==> src/rtl/sgmii_gmii_rx_framer.sv <==
// GMII receive framer behind the SGMII PCS: qualifies bytes with the clock enable,
// strips preamble/SFD, emits a one-cycle-per-byte stream with SOF/EOF/ERR and counts frames.
module sgmii_gmii_rx_framer #(
    parameter int MIN_LEN = 64,
    parameter int MAX_LEN = 1522
) (
    input  logic        clk_i,
    input  logic        rst_n_i,
    input  logic        sgmii_clk_en_i,
    input  logic [1:0]  sgmii_link_i,
    input  logic        link_up_i,
    input  logic [7:0]  gmii_rxd_i,
    input  logic        gmii_rx_dv_i,
    input  logic        gmii_rx_er_i,
    input  logic        clear_cnt_i,
    output logic [7:0]  rx_data_o,
    output logic        rx_valid_o,
    output logic        rx_sof_o,
    output logic        rx_eof_o,
    output logic        rx_err_o,
    output logic [15:0] frame_cnt_o,
    output logic [15:0] err_cnt_o
);

    typedef enum logic [1:0] {S_IDLE, S_PREAMBLE, S_DATA, S_DROP} state_t;

    state_t      state_q, state_d;
    logic [1:0]  link_q;
    logic [7:0]  hold_q, hold_d;
    logic        hold_vld_q, hold_vld_d;
    logic [10:0] len_q, len_d;
    logic        sticky_q, sticky_d;
    logic [7:0]  rx_data_q;
    logic        rx_valid_q, rx_sof_q, rx_eof_q, rx_err_q;
    logic [15:0] frame_cnt_q, frame_cnt_d;
    logic [15:0] err_cnt_q, err_cnt_d;

    logic        beat, abort, len_bad, len_full, err_now;
    logic        emit, emit_sof, emit_eof, emit_err;

    assign beat     = sgmii_clk_en_i;
    assign abort    = !link_up_i || (sgmii_link_i != link_q);
    assign len_bad  = (len_q < 11'(MIN_LEN)) || (len_q > 11'(MAX_LEN));
    // The incoming byte would be number MAX_LEN+1: the frame is oversize.
    assign len_full = (len_q == 11'(MAX_LEN));
    assign err_now  = sticky_q || gmii_rx_er_i;

    always_ff @(posedge clk_i or negedge rst_n_i) begin
        if (!rst_n_i) state_q <= S_IDLE;
        else          state_q <= state_d;
    end

    always_comb begin
        state_d = state_q;
        if (abort) begin
            state_d = S_IDLE;
        end else if (beat) begin
            case (state_q)
                S_IDLE, S_PREAMBLE: begin
                    if (!gmii_rx_dv_i)             state_d = S_IDLE;
                    else if (gmii_rxd_i == 8'h55)  state_d = S_PREAMBLE;
                    else if (gmii_rxd_i == 8'hD5)  state_d = S_DATA;
                    else                           state_d = S_DROP;
                end
                S_DATA: begin
                    if (!gmii_rx_dv_i)  state_d = S_IDLE;
                    else if (len_full)  state_d = S_DROP;
                end
                S_DROP: begin
                    if (!gmii_rx_dv_i)  state_d = S_IDLE;
                end
                default: state_d = S_IDLE;
            endcase
        end
    end

    always_comb begin
        hold_d     = hold_q;
        hold_vld_d = hold_vld_q;
        len_d      = len_q;
        sticky_d   = sticky_q;
        emit       = 1'b0;
        emit_sof   = (len_q == 11'd1);
        emit_eof   = 1'b0;
        emit_err   = 1'b0;
        if (abort) begin
            if (state_q == S_DATA && hold_vld_q) begin
                emit     = 1'b1;
                emit_eof = 1'b1;
                emit_err = 1'b1;
            end
            hold_vld_d = 1'b0;
        end else if (beat) begin
            if (state_q != S_DATA) begin
                if (state_d == S_DATA) begin
                    len_d      = '0;
                    hold_vld_d = 1'b0;
                    sticky_d   = 1'b0;
                end
            end else begin
                sticky_d = err_now;
                if (!gmii_rx_dv_i) begin
                    emit       = hold_vld_q;
                    emit_eof   = 1'b1;
                    emit_err   = err_now || len_bad;
                    hold_vld_d = 1'b0;
                end else if (len_full) begin
                    emit       = hold_vld_q;
                    emit_eof   = 1'b1;
                    emit_err   = 1'b1;
                    hold_vld_d = 1'b0;
                end else begin
                    emit       = hold_vld_q;
                    hold_d     = gmii_rxd_i;
                    hold_vld_d = 1'b1;
                    len_d      = (len_q == 11'h7FF) ? len_q : len_q + 11'd1;
                end
            end
        end
    end

    always_comb begin
        frame_cnt_d = frame_cnt_q;
        err_cnt_d   = err_cnt_q;
        if (clear_cnt_i) begin
            frame_cnt_d = '0;
            err_cnt_d   = '0;
        end else if (emit && emit_eof) begin
            if (!emit_err && frame_cnt_q != 16'hFFFF) frame_cnt_d = frame_cnt_q + 16'd1;
            if (emit_err && err_cnt_q != 16'hFFFF)    err_cnt_d   = err_cnt_q + 16'd1;
        end
    end

    always_ff @(posedge clk_i or negedge rst_n_i) begin
        if (!rst_n_i) begin
            link_q      <= 2'b00;
            hold_q      <= 8'h00;
            hold_vld_q  <= 1'b0;
            len_q       <= '0;
            sticky_q    <= 1'b0;
            rx_data_q   <= 8'h00;
            rx_valid_q  <= 1'b0;
            rx_sof_q    <= 1'b0;
            rx_eof_q    <= 1'b0;
            rx_err_q    <= 1'b0;
            frame_cnt_q <= '0;
            err_cnt_q   <= '0;
        end else begin
            link_q      <= sgmii_link_i;
            hold_q      <= hold_d;
            hold_vld_q  <= hold_vld_d;
            len_q       <= len_d;
            sticky_q    <= sticky_d;
            if (emit) rx_data_q <= hold_q;
            rx_valid_q  <= emit;
            rx_sof_q    <= emit && emit_sof;
            rx_eof_q    <= emit && emit_eof;
            rx_err_q    <= emit && emit_eof && emit_err;
            frame_cnt_q <= frame_cnt_d;
            err_cnt_q   <= err_cnt_d;
        end
    end

    assign rx_data_o   = rx_data_q;
    assign rx_valid_o  = rx_valid_q;
    assign rx_sof_o    = rx_sof_q;
    assign rx_eof_o    = rx_eof_q;
    assign rx_err_o    = rx_err_q;
    assign frame_cnt_o = frame_cnt_q;
    assign err_cnt_o   = err_cnt_q;

endmodule

==> config.mk <==
export PLATFORM = asap7
export DESIGN_NAME = sgmii_gmii_rx_framer
export DESIGN_NICKNAME = d
export VERILOG_FILES = /design/src/rtl/sgmii_gmii_rx_framer.sv
export SDC_FILE = /design/constraint.sdc
export NUM_CORES = 1
export LEC_CHECK = 0
export BUFFER_PORTS_ARGS = -buffer_cell BUFx3_ASAP7_75t_R
export CAP_MARGIN = 25
export CORE_MARGIN = 1.5
export CORE_UTILIZATION = 59
export CORNER = TC
export DETAILED_ROUTE_END_ITERATION = 16
export GPL_TIMING_DRIVEN = 0
export PLACE_DENSITY = 0.85
export SKIP_CTS_REPAIR_TIMING = 1
export SLEW_MARGIN = 15
export SYNTH_ARGS = -nofsm -noshare
export SYNTH_HDL_FRONTEND = slang
export SYNTH_SLANG_ARGS = --single-unit
==> constraint.sdc <==
# times in ps, capacitances in fF
create_clock -name clk_i -period 550 [get_ports clk_i]
set_input_delay 55 -clock clk_i [delete_from_list [all_inputs] [get_ports clk_i]]
set_output_delay 55 -clock clk_i [all_outputs]
set_load 1 [all_outputs]
==> results of run 1 <==
flip-flops by register name, indices dropped and copies added, names as in the netlist, 2 cells and up:
register and cells:
hold_q 8, err_cnt_o 16, link_q 2, rx_data_o 8
frame_cnt_o 16, len_q 11, state_q 2
power groups by stage:
stage / combinational [mW] / sequential (mW) / clock (mW)
final: 0.0250 / 0.0981 / 0.0901
after global routing: 0.0266 / 0.0982 / 0.0957
after CTS: 0.0235 / 0.0981 / 0.0910
after detailed placement: 0.0234 / 0.102 / 0
after global placement: 0.0232 / 0.102 / 0
after floorplan: 0.0153 / 0.101 / 0
worst min-delay path: cells and delay by family:
kind	cells	cell delay, ps
AOI/OAI and AO/OA	1	8
buffers and inverters	2	30
cell type report:
type	count	area (sq um)	share of cell area, %
timing repair buffer	71	6.04	8.29
clock inverter	6	0.554	0.761
sequential	69	26.2	35.9
tap	72	2.10	2.88
clock buffer	10	0.860	1.18
buffer	16	1.41	1.94
multi-input combinational	264	29.2	40.1
tie	69	3.02	4.15
inverter	78	3.43	4.71
how the worst max path moves through the flow:
stage / endpoint / from / cells after the start
3_5_place_dp: frame_cnt_o[3]$_DFFE_PN0P_ / len_q[5]$_DFFE_PN0P_ / 8
5_1_grt: frame_cnt_o[9]$_DFFE_PN0P_ / len_q[5]$_DFFE_PN0P_ / 8
2_1_floorplan: frame_cnt_o[5]$_DFFE_PN0P_ / len_q[7]$_DFFE_PN0P_ / 8
6_report: frame_cnt_o[5]$_DFFE_PN0P_ / len_q[5]$_DFFE_PN0P_ / 8
4_1_cts: frame_cnt_o[9]$_DFFE_PN0P_ / len_q[5]$_DFFE_PN0P_ / 8
3_3_place_gp: frame_cnt_o[5]$_DFFE_PN0P_ / len_q[7]$_DFFE_PN0P_ / 8
stage by stage:
step | util, % | power [mW] | setup WS [ps] | hold WS [ps]
2_1_floorplan | - | 0.117 | 146 | 33.8
3_3_place_gp | 72.2 | 0.125 | 118 | 62.4
3_5_place_dp | 72.2 | 0.125 | 117 | 62.6
4_1_cts | 73.7 | 0.213 | 104 | -17.6
5_1_grt | 74.6 | 0.221 | 87.4 | 0.152
6_report | 74.6 | 0.213 | 100 | 4.55
synthesized netlist by cell type (all sizes together), types with 4 or more instances:
| master | count |
|---|---|
| AOI21 | 13 |
| OA21 | 27 |
| OR2 | 10 |
| AO221 | 8 |
| AND4 | 7 |
| AND3 | 34 |
| AO31 | 13 |
| OR3 | 15 |
| NOR2 | 26 |
| OA211 | 13 |
| BUF | 16 |
| AOI211 | 4 |
| OR5 | 7 |
| AND2 | 13 |
| AO21 | 18 |
| AND5 | 5 |
| INV | 78 |
| DFFASRHQN | 69 |
| OR4 | 12 |
| NAND2 | 17 |
cell families after synthesis:
kind of cell / after synthesis / share of synthesized area (%)
and+or+nand+nor: 151 / 23.6
buffers and inverters: 94 / 8.03
AOI/OAI and AO/OA: 108 / 23.6
other: 1 / 0.0726
xor gates and xnor gates: 5 / 1.33
DFF: 69 / 43.4
metal layers:
layer / vias to the layer above / track usage [%] / share of wire (%)
M4: 40 / 2.45 / 12
M3: 345 / 17.4 / 49
M2: 2482 / 20.0 / 35
M1: 1722 / - / -
M5: 0 / 2.86 / 3.4
M6: 0 / 0 / 0
M7: - / 0 / 0
==> impl_metrics.env, run 1 <==
export IMPL_synthFlopType="DFFASRHQNx1"
export IMPL_path_cells="OR5x1 > OR5x1 > BUFx3 > AOI211x1 > AOI211x1 > BUFx3 > AOI21x1 > OA21x2"
export IMPL_grt_max_degree=70
export IMPL_start_util_pct=61.7
export IMPL_power_density_nw_per_um2=2930
export IMPL_placed_area_sq_um=70.5
export IMPL_hold_violations=0
export IMPL_reg2reg_depth=8
export IMPL_hold_start="clear_cnt_i"
export IMPL_grt_overflow=0
export IMPL_grt_pass1_vias=4139
export IMPL_yosys_warnings=1
export IMPL_outcome="finished, final reports clean"
export IMPL_fp_row_count=36
export IMPL_routed_via_count=4589
export IMPL_rr_endpoint="frame_cnt_o[5]$_DFFE_PN0P_"
export IMPL_core_area_sq_um=97.6
export IMPL_syn_inst=428
export IMPL_crit_fanout=10
export IMPL_first_iter_violations=132
export IMPL_synth_area_sq_um=60.3
export IMPL_synth_area_per_cell_sq_um=0.141
export IMPL_leakage_nw=57.6
export IMPL_die_w_um=13.1
export IMPL_maxCapViolCount=0
export IMPL_syn2layout_area_growth_pct=20.8
export IMPL_crit_type="reg2reg"
export IMPL_hpwl_um=901
export IMPL_synth_top_cell_area_share_pct=43.4
export IMPL_rsz0062_at_grt="no"
export IMPL_tightest_slew_ps=208
export IMPL_relSlewSlack_pct=34.9
export IMPL_viasPerCell=7.01
export IMPL_layout_common_cells="77 x INVx1, 69 x DFFASRHQNx1, 69 x TIEHIx1"
export IMPL_slowest_delay_ps=81
export IMPL_wl_per_cell_um=1.83
export IMPL_cts_buffers=9
export IMPL_cts_max_level=3
export IMPL_power_frac_clock_pct=42.3
export IMPL_fp_dieH_um=13.1
export IMPL_worstPathRequired_ps=600
export IMPL_seq_power_share_pct=46.0
export IMPL_p_sw_share_pct=36.3
export IMPL_grtUsageTotal_pct=8.71
export IMPL_gp_congestion=0.539
export IMPL_final_antenna_net_count=0
export IMPL_dr_pass1_iters=4
export IMPL_yosysUniqueCellTypes=37
export IMPL_ios=61
export IMPL_yosysTopAreaCell="DFFASRHQNx1"
export IMPL_routed_wl_um=1200
export IMPL_fin_cells=655
export IMPL_min_to="err_cnt_o[15]$_DFFE_PN0P_"
export IMPL_hp_class="in2reg"
export IMPL_comb_power_share_pct=11.7
export IMPL_n_fill_cell=499
export IMPL_finalClockSkew_ps=7.18
export IMPL_clkTransAtPathRegs_ps=40
export IMPL_wirelength_m2_um=421
export IMPL_antenna_cells=0
export IMPL_critPathBufInv=2
export IMPL_wl_m4_um=147
export IMPL_clk_latency_ps=66
export IMPL_finalInstanceArea_sq_um=72.8
export IMPL_ir_drop_v=0.00141
export IMPL_grt_pass1_wl_um=1950
export IMPL_period_share_pct=81.8
export IMPL_start_kind="register"
export IMPL_final_nets=595
export IMPL_r2r_setup_slack_ps=100
export IMPL_internal_power_mw=0.136
export IMPL_root_buffer="BUFx2"
export IMPL_die_area_sq_um=172
export IMPL_final_max_slew_violation_count=0
export IMPL_wl_m3_um=588
export IMPL_cts_max_path_buffers=2
export IMPL_cts_sinks=69
export IMPL_setup_viol_count_final=0
export IMPL_crit_family="compound AO/OA/AOI/OAI gates"
export IMPL_final_setup_tns_ps=0
export IMPL_async_reset_ff_share_pct=100
export IMPL_period_needed_ps=450
export IMPL_ys_seq_elements=69
export IMPL_portBuffers=59
export IMPL_drc=0
export IMPL_cp_slowest_cell="DFFASRHQNx1"
export IMPL_yosys_top_cells_area="DFFASRHQNx1 43%, INVx1 5.6%, AO31x2 5.0%, AND3x1 4.9%, OA21x2 4.6%"
export IMPL_cts_tree="done"
export IMPL_holdPathStages=3
export IMPL_regToRegStartpoint="len_q[5]$_DFFE_PN0P_"
export IMPL_drive_gt1_share_pct=32.2
export IMPL_endpoint_kind="register"
export IMPL_max_freq_mhz=2220
export IMPL_placed_cells=627
export IMPL_p_sw_mw=0.0775
export IMPL_final_common_cell="INVx1"
export IMPL_yosysSeqAreaShare_pct=43.4
export IMPL_arrival_ps=499
(Power assumes the default switching activity.)
==> run 2, diff against run 1 <==
- clock period: 550 -> 450 ps (I/O delays scaled with it)
==> impl_metrics.env, run 2 (synthesized netlist as in run 1, its figures left out) <==
export IMPL_outcome="finished, final reports clean"
export IMPL_portBuffers=59
export IMPL_final_antenna_net_count=0
export IMPL_leakage_nw=57.9
export IMPL_drc=0
export IMPL_layout_common_cells="77 x INVx1, 69 x DFFASRHQNx1, 69 x TIEHIx1"
export IMPL_routed_wl_um=1210
export IMPL_fp_row_count=36
export IMPL_final_setup_tns_ps=0
export IMPL_worstPathRequired_ps=497
export IMPL_hold_violations=0
export IMPL_routed_via_count=4631
export IMPL_crit_type="reg2reg"
export IMPL_finalInstanceArea_sq_um=73.0
export IMPL_start_util_pct=61.7
export IMPL_dr_pass1_iters=4
export IMPL_gp_congestion=0.539
export IMPL_max_freq_mhz=2330
export IMPL_arrival_ps=477
export IMPL_placed_cells=627
export IMPL_syn2layout_area_growth_pct=21.2
export IMPL_power_density_nw_per_um2=3570
export IMPL_ir_drop_v=0.00172
export IMPL_crit_family="simple AND/OR/NAND/NOR gates"
export IMPL_setup_viol_count_final=0
export IMPL_drive_gt1_share_pct=32.6
export IMPL_maxCapViolCount=0
export IMPL_cp_slowest_cell="DFFASRHQNx1"
export IMPL_rsz0062_at_grt="no"
export IMPL_n_fill_cell=498
export IMPL_grtUsageTotal_pct=8.71
export IMPL_cts_max_path_buffers=2
export IMPL_cts_tree="done"
export IMPL_wl_per_cell_um=1.83
export IMPL_cts_max_level=3
export IMPL_slowest_delay_ps=80
export IMPL_cts_buffers=9
export IMPL_grt_overflow=0
export IMPL_fp_dieH_um=13.1
export IMPL_relSlewSlack_pct=37.1
export IMPL_final_max_slew_violation_count=0
export IMPL_final_common_cell="INVx1"
export IMPL_critPathBufInv=3
export IMPL_first_iter_violations=117
export IMPL_final_nets=598
export IMPL_multi_input_area_sq_um=29.2
export IMPL_fin_ws_ps=20.1
export IMPL_core_area_sq_um=97.6
export IMPL_grt_pass1_wl_um=1950
export IMPL_hp_class="in2reg"
export IMPL_grt_pass1_vias=4139
export IMPL_root_buffer="BUFx2"
export IMPL_fin_cells=658
export IMPL_seqCellArea_sq_um=26.2
export IMPL_clk_latency_ps=66
export IMPL_endpoint_kind="register"
export IMPL_cts_sinks=69
export IMPL_die_w_um=13.1
export IMPL_finalClockSkew_ps=6.61
export IMPL_clkTransAtPathRegs_ps=41
export IMPL_placed_area_sq_um=70.5
export IMPL_grt_max_degree=70
export IMPL_tightest_slew_ps=201
export IMPL_period_share_pct=95.5
export IMPL_antenna_cells=0
export IMPL_period_needed_ps=430
export IMPL_viasPerCell=7.04
export IMPL_ios=61
export IMPL_start_kind="register"
export IMPL_place_ws_ps=16.6
export IMPL_die_area_sq_um=172
export IMPL_path_cells="OR5x1 > OR5x1 > BUFx3 > AOI211x1 > AO32x1 > BUFx3 > BUFx6f > AO31x2 > AND3x1"
export IMPL_crit_fanout=10
export IMPL_hpwl_um=901
-- run 2: worst paths after layout --
check,start,endpoint,slack (ps),cells after the start
worst min-delay path,gmii_rxd_i[4],hold_q[4]$_DFFE_PN0P_,8,3
worst max register to register,len_q[5]$_DFFE_PN0P_,err_cnt_o[13]$_DFFE_PN0P_,20,9
max in group asynchronous,rst_n_i,state_q[1]$_DFF_PN0_,395,1
min in group asynchronous,rst_n_i,len_q[5]$_DFFE_PN0P_,9,1
worst min register to register,err_cnt_o[15]$_DFFE_PN0P_,err_cnt_o[15]$_DFFE_PN0P_,64,1
worst max-delay path,len_q[5]$_DFFE_PN0P_,err_cnt_o[13]$_DFFE_PN0P_,20,9
-- run 2: cell type report --
cell class	count	share of cell area, %
clock inverter	6	0.759
inverter	78	4.69
buffer	16	1.94
timing repair buffer	74	8.59
tie	69	4.13
sequential	69	35.8
tap	72	2.88
multi-input combinational	264	40.0
clock buffer	10	1.18
-- run 2: per-layer routing --
metal / part of all wire [%] / GRT usage [%] / vias to the layer above / wire length, um
M2: 35 / 20.0 / 2505 / 423
M7: 0 / 0 / - / 0
M3: 49 / 17.4 / 358 / 593
M1: - / - / 1728 / -
M5: 3.5 / 2.86 / 0 / 42
M6: 0 / 0 / 0 / 0
M4: 12 / 2.45 / 40 / 146
-- run 2: metrics by stage --
step | hold WS (ps) | utilization, % | power [mW]
after detailed placement | 52.6 | 72.2 | 0.153
after floorplan | 23.8 | - | 0.143
after CTS | -27.6 | 73.7 | 0.260
after global routing | 2.86 | 74.8 | 0.270
after global placement | 52.4 | 72.2 | 0.152
final | 7.68 | 74.8 | 0.261
-- run 2: power by group --
group	internal [mW]	total, mW	leakage [nW]	switching, mW
Combinational	0.0127	0.0309	45.6	0.0182
Sequential	0.117	0.120	10.7	0.00311
Clock	0.0367	0.110	1.59	0.0733
Total	0.166	0.261	57.9	0.0946
-- run 2: tightest hold or removal path, cell delays in order --
cell    delay, ps
BUFx2          15
BUFx3          16
AO21x1         20
==> run 3, diff against run 2 <==
- ABC_AREA: unset -> 1
- CORE_UTILIZATION: 59 -> 60
- PLACE_DENSITY: 0.85 -> 0.83
==> impl_metrics.env, run 3 <==
export IMPL_wl_m3_um=676
export IMPL_grt_pass1_wl_um=2150
export IMPL_cts_max_path_buffers=2
export IMPL_viasPerCell=6.34
export IMPL_clk_latency_ps=64
export IMPL_hp_class="in2async"
export IMPL_fp_row_count=39
export IMPL_die_area_sq_um=194
export IMPL_core_area_sq_um=114
export IMPL_final_antenna_net_count=0
export IMPL_use_m3_pct=17.1
export IMPL_final_nets=708
export IMPL_max_freq_mhz=2550
export IMPL_power_density_nw_per_um2=3540
export IMPL_drc=0
export IMPL_grt_pass1_vias=4570
export IMPL_fin_cells=774
export IMPL_syn_inst=539
export IMPL_start_kind="register"
export IMPL_cts_sinks=69
export IMPL_syn2layout_area_growth_pct=18.9
export IMPL_leakage_nw=67.4
export IMPL_path_cells="INVx1 > NOR2x1 > NAND2x1 > NOR3x1 > OAI21x1 > NOR2x1 > AOI21x1 > NOR2x2 > BUFx12f > AOI21x1 > NAND2x1 > NAND2x1"
export IMPL_synthFlopType="DFFASRHQNx1"
export IMPL_gp_congestion=0.524
export IMPL_period_share_pct=87.2
export IMPL_hold_violations=0
export IMPL_async_reset_ff_share_pct=100
export IMPL_final_max_slew_violation_count=0
export IMPL_portBuffers=59
export IMPL_synth_most_common_cell="NAND2x1"
export IMPL_maxCapViolCount=0
export IMPL_yosysTopAreaCell="DFFASRHQNx1"
export IMPL_synth_top_cells_by_count="87 x NAND2x1, 83 x INVx1, 70 x NOR2x1"
export IMPL_cts_buffers=9
export IMPL_rsz0062_at_grt="no"
export IMPL_routed_wl_um=1300
export IMPL_synth_area_per_cell_sq_um=0.133
export IMPL_routed_via_count=4910
export IMPL_ios=61
export IMPL_cts_max_level=3
export IMPL_m4_usage_pct=2.38
export IMPL_wl_m4_um=91
export IMPL_crit_fanout=10
export IMPL_start_util_pct=62.6
export IMPL_p_total_mw=0.301
export IMPL_drive_gt1_share_pct=23.1
export IMPL_layout_common_cells="87 x NAND2x1, 83 x INVx1, 70 x NOR2x1"
export IMPL_synth_top_cell_area_share_pct=36.6
export IMPL_tightest_slew_ps=110
export IMPL_ys_seq_elements=69
export IMPL_reg2reg_depth=12
export IMPL_ir_drop_v=0.00213
export IMPL_r2r_setup_slack_ps=58
export IMPL_finalClockSkew_ps=4.30
export IMPL_crit_type="reg2reg"
export IMPL_yosysUniqueCellTypes=29
export IMPL_endpoint_kind="register"
export IMPL_grt_max_degree=70
export IMPL_yosys_warnings=1
export IMPL_clkTransAtPathRegs_ps=23
export IMPL_placed_cells=744
export IMPL_worstPathRequired_ps=495
export IMPL_regToRegStartpoint="len_q[0]$_DFFE_PN0P_"
export IMPL_final_common_cell="NAND2x1"
export IMPL_arrival_ps=437
export IMPL_busiest_layer="M2"
export IMPL_antenna_cells=0
export IMPL_period_needed_ps=392
export IMPL_yosys_top_cells_area="DFFASRHQNx1 37%, NAND2x1 11%, NAND3x1 8.7%, NOR2x1 8.6%, INVx1 5.1%"
export IMPL_root_buffer="BUFx4"
export IMPL_outcome="finished, final reports clean"
export IMPL_grt_util_m2_pct=19.4
export IMPL_synth_area_sq_um=71.5
export IMPL_rr_endpoint="err_cnt_o[1]$_DFFE_PN0P_"
export IMPL_wirelength_m2_um=501
export IMPL_slowest_delay_ps=84
export IMPL_dr_pass1_iters=3
export IMPL_die_w_um=13.9
export IMPL_first_iter_violations=103
export IMPL_hpwl_um=986
export IMPL_yosysSeqAreaShare_pct=36.6
export IMPL_cp_slowest_cell="DFFASRHQNx1"
export IMPL_fp_dieH_um=13.9
export IMPL_critical_path_most_common_cell="NAND2x1"
export IMPL_grt_overflow=0
export IMPL_grtUsageTotal_pct=8.33
export IMPL_relSlewSlack_pct=65.6
export IMPL_setup_viol_count_final=0
export IMPL_final_setup_tns_ps=0
export IMPL_wl_per_cell_um=1.68
export IMPL_cts_tree="done"
-- run 3: worst max path at each step --
stage                              start                        to  slack (ps)  depth (start not counted)
global placement    len_q[0]$_DFFE_PN0P_  err_cnt_o[1]$_DFFE_PN0P_          63                         12
floorplan           len_q[0]$_DFFE_PN0P_  err_cnt_o[0]$_DFFE_PN0P_          92                         12
global route        len_q[0]$_DFFE_PN0P_  err_cnt_o[1]$_DFFE_PN0P_          43                         12
finish              len_q[0]$_DFFE_PN0P_  err_cnt_o[1]$_DFFE_PN0P_          58                         12
detailed placement  len_q[0]$_DFFE_PN0P_  err_cnt_o[1]$_DFFE_PN0P_          59                         12
CTS                 len_q[0]$_DFFE_PN0P_  err_cnt_o[1]$_DFFE_PN0P_          58                         12
-- run 3: through the flow --
step	area [sq um]	setup slack, ps	utilization, %	hold WS [ps]
after global placement	82.0	63.5	71.7	51.0
after floorplan	74.5	91.6	-	23.8
final	85.0	57.7	74.4	4.66
after CTS	83.8	57.8	73.3	-21.1
after global routing	85.0	43.3	74.4	4.01
after detailed placement	82.0	59.2	71.7	50.9
-- run 3: area by class of cell --
type | count | area [sq um]
multi-input combinational | 367 | 40.0
fill | 630 | 29.2
sequential | 69 | 26.2
timing repair buffer | 73 | 6.43
inverter | 85 | 3.83
tie | 69 | 3.02
tap | 78 | 2.27
buffer | 17 | 1.49
clock buffer | 12 | 1.47
clock inverter | 4 | 0.350
-- run 3: cells by family after synthesis --
group           share of synthesized area (%)
compound gates                           14.2
xor+xnor                                 5.40
buf+inv                                  7.44
flops                                    36.6
other cells                            0.0611
simple gates                             36.3
-- run 3: worst max-delay path, delay by kind of cell, from the launching register on --
kind | cells | cell delay (ps)
compound gates | 3 | 89
buf+inv | 2 | 65
flops | 1 | 84
simple gates | 7 | 130
-- run 3: routing by layer --
| metal | up-vias | part of all wire [%] |
|---|---|---|
| M5 | 0 | 2.2 |
| M6 | 0 | 0 |
| M4 | 41 | 7.0 |
| M7 | - | 0 |
| M1 | 1923 | - |
| M3 | 229 | 52 |
| M2 | 2717 | 39 |
-- run 3: power breakdown --
group,switching (mW),total (mW),internal (mW)
clock,0.0697,0.134,0.0643
sequential,0.00469,0.120,0.115
combinational,0.0289,0.0471,0.0181
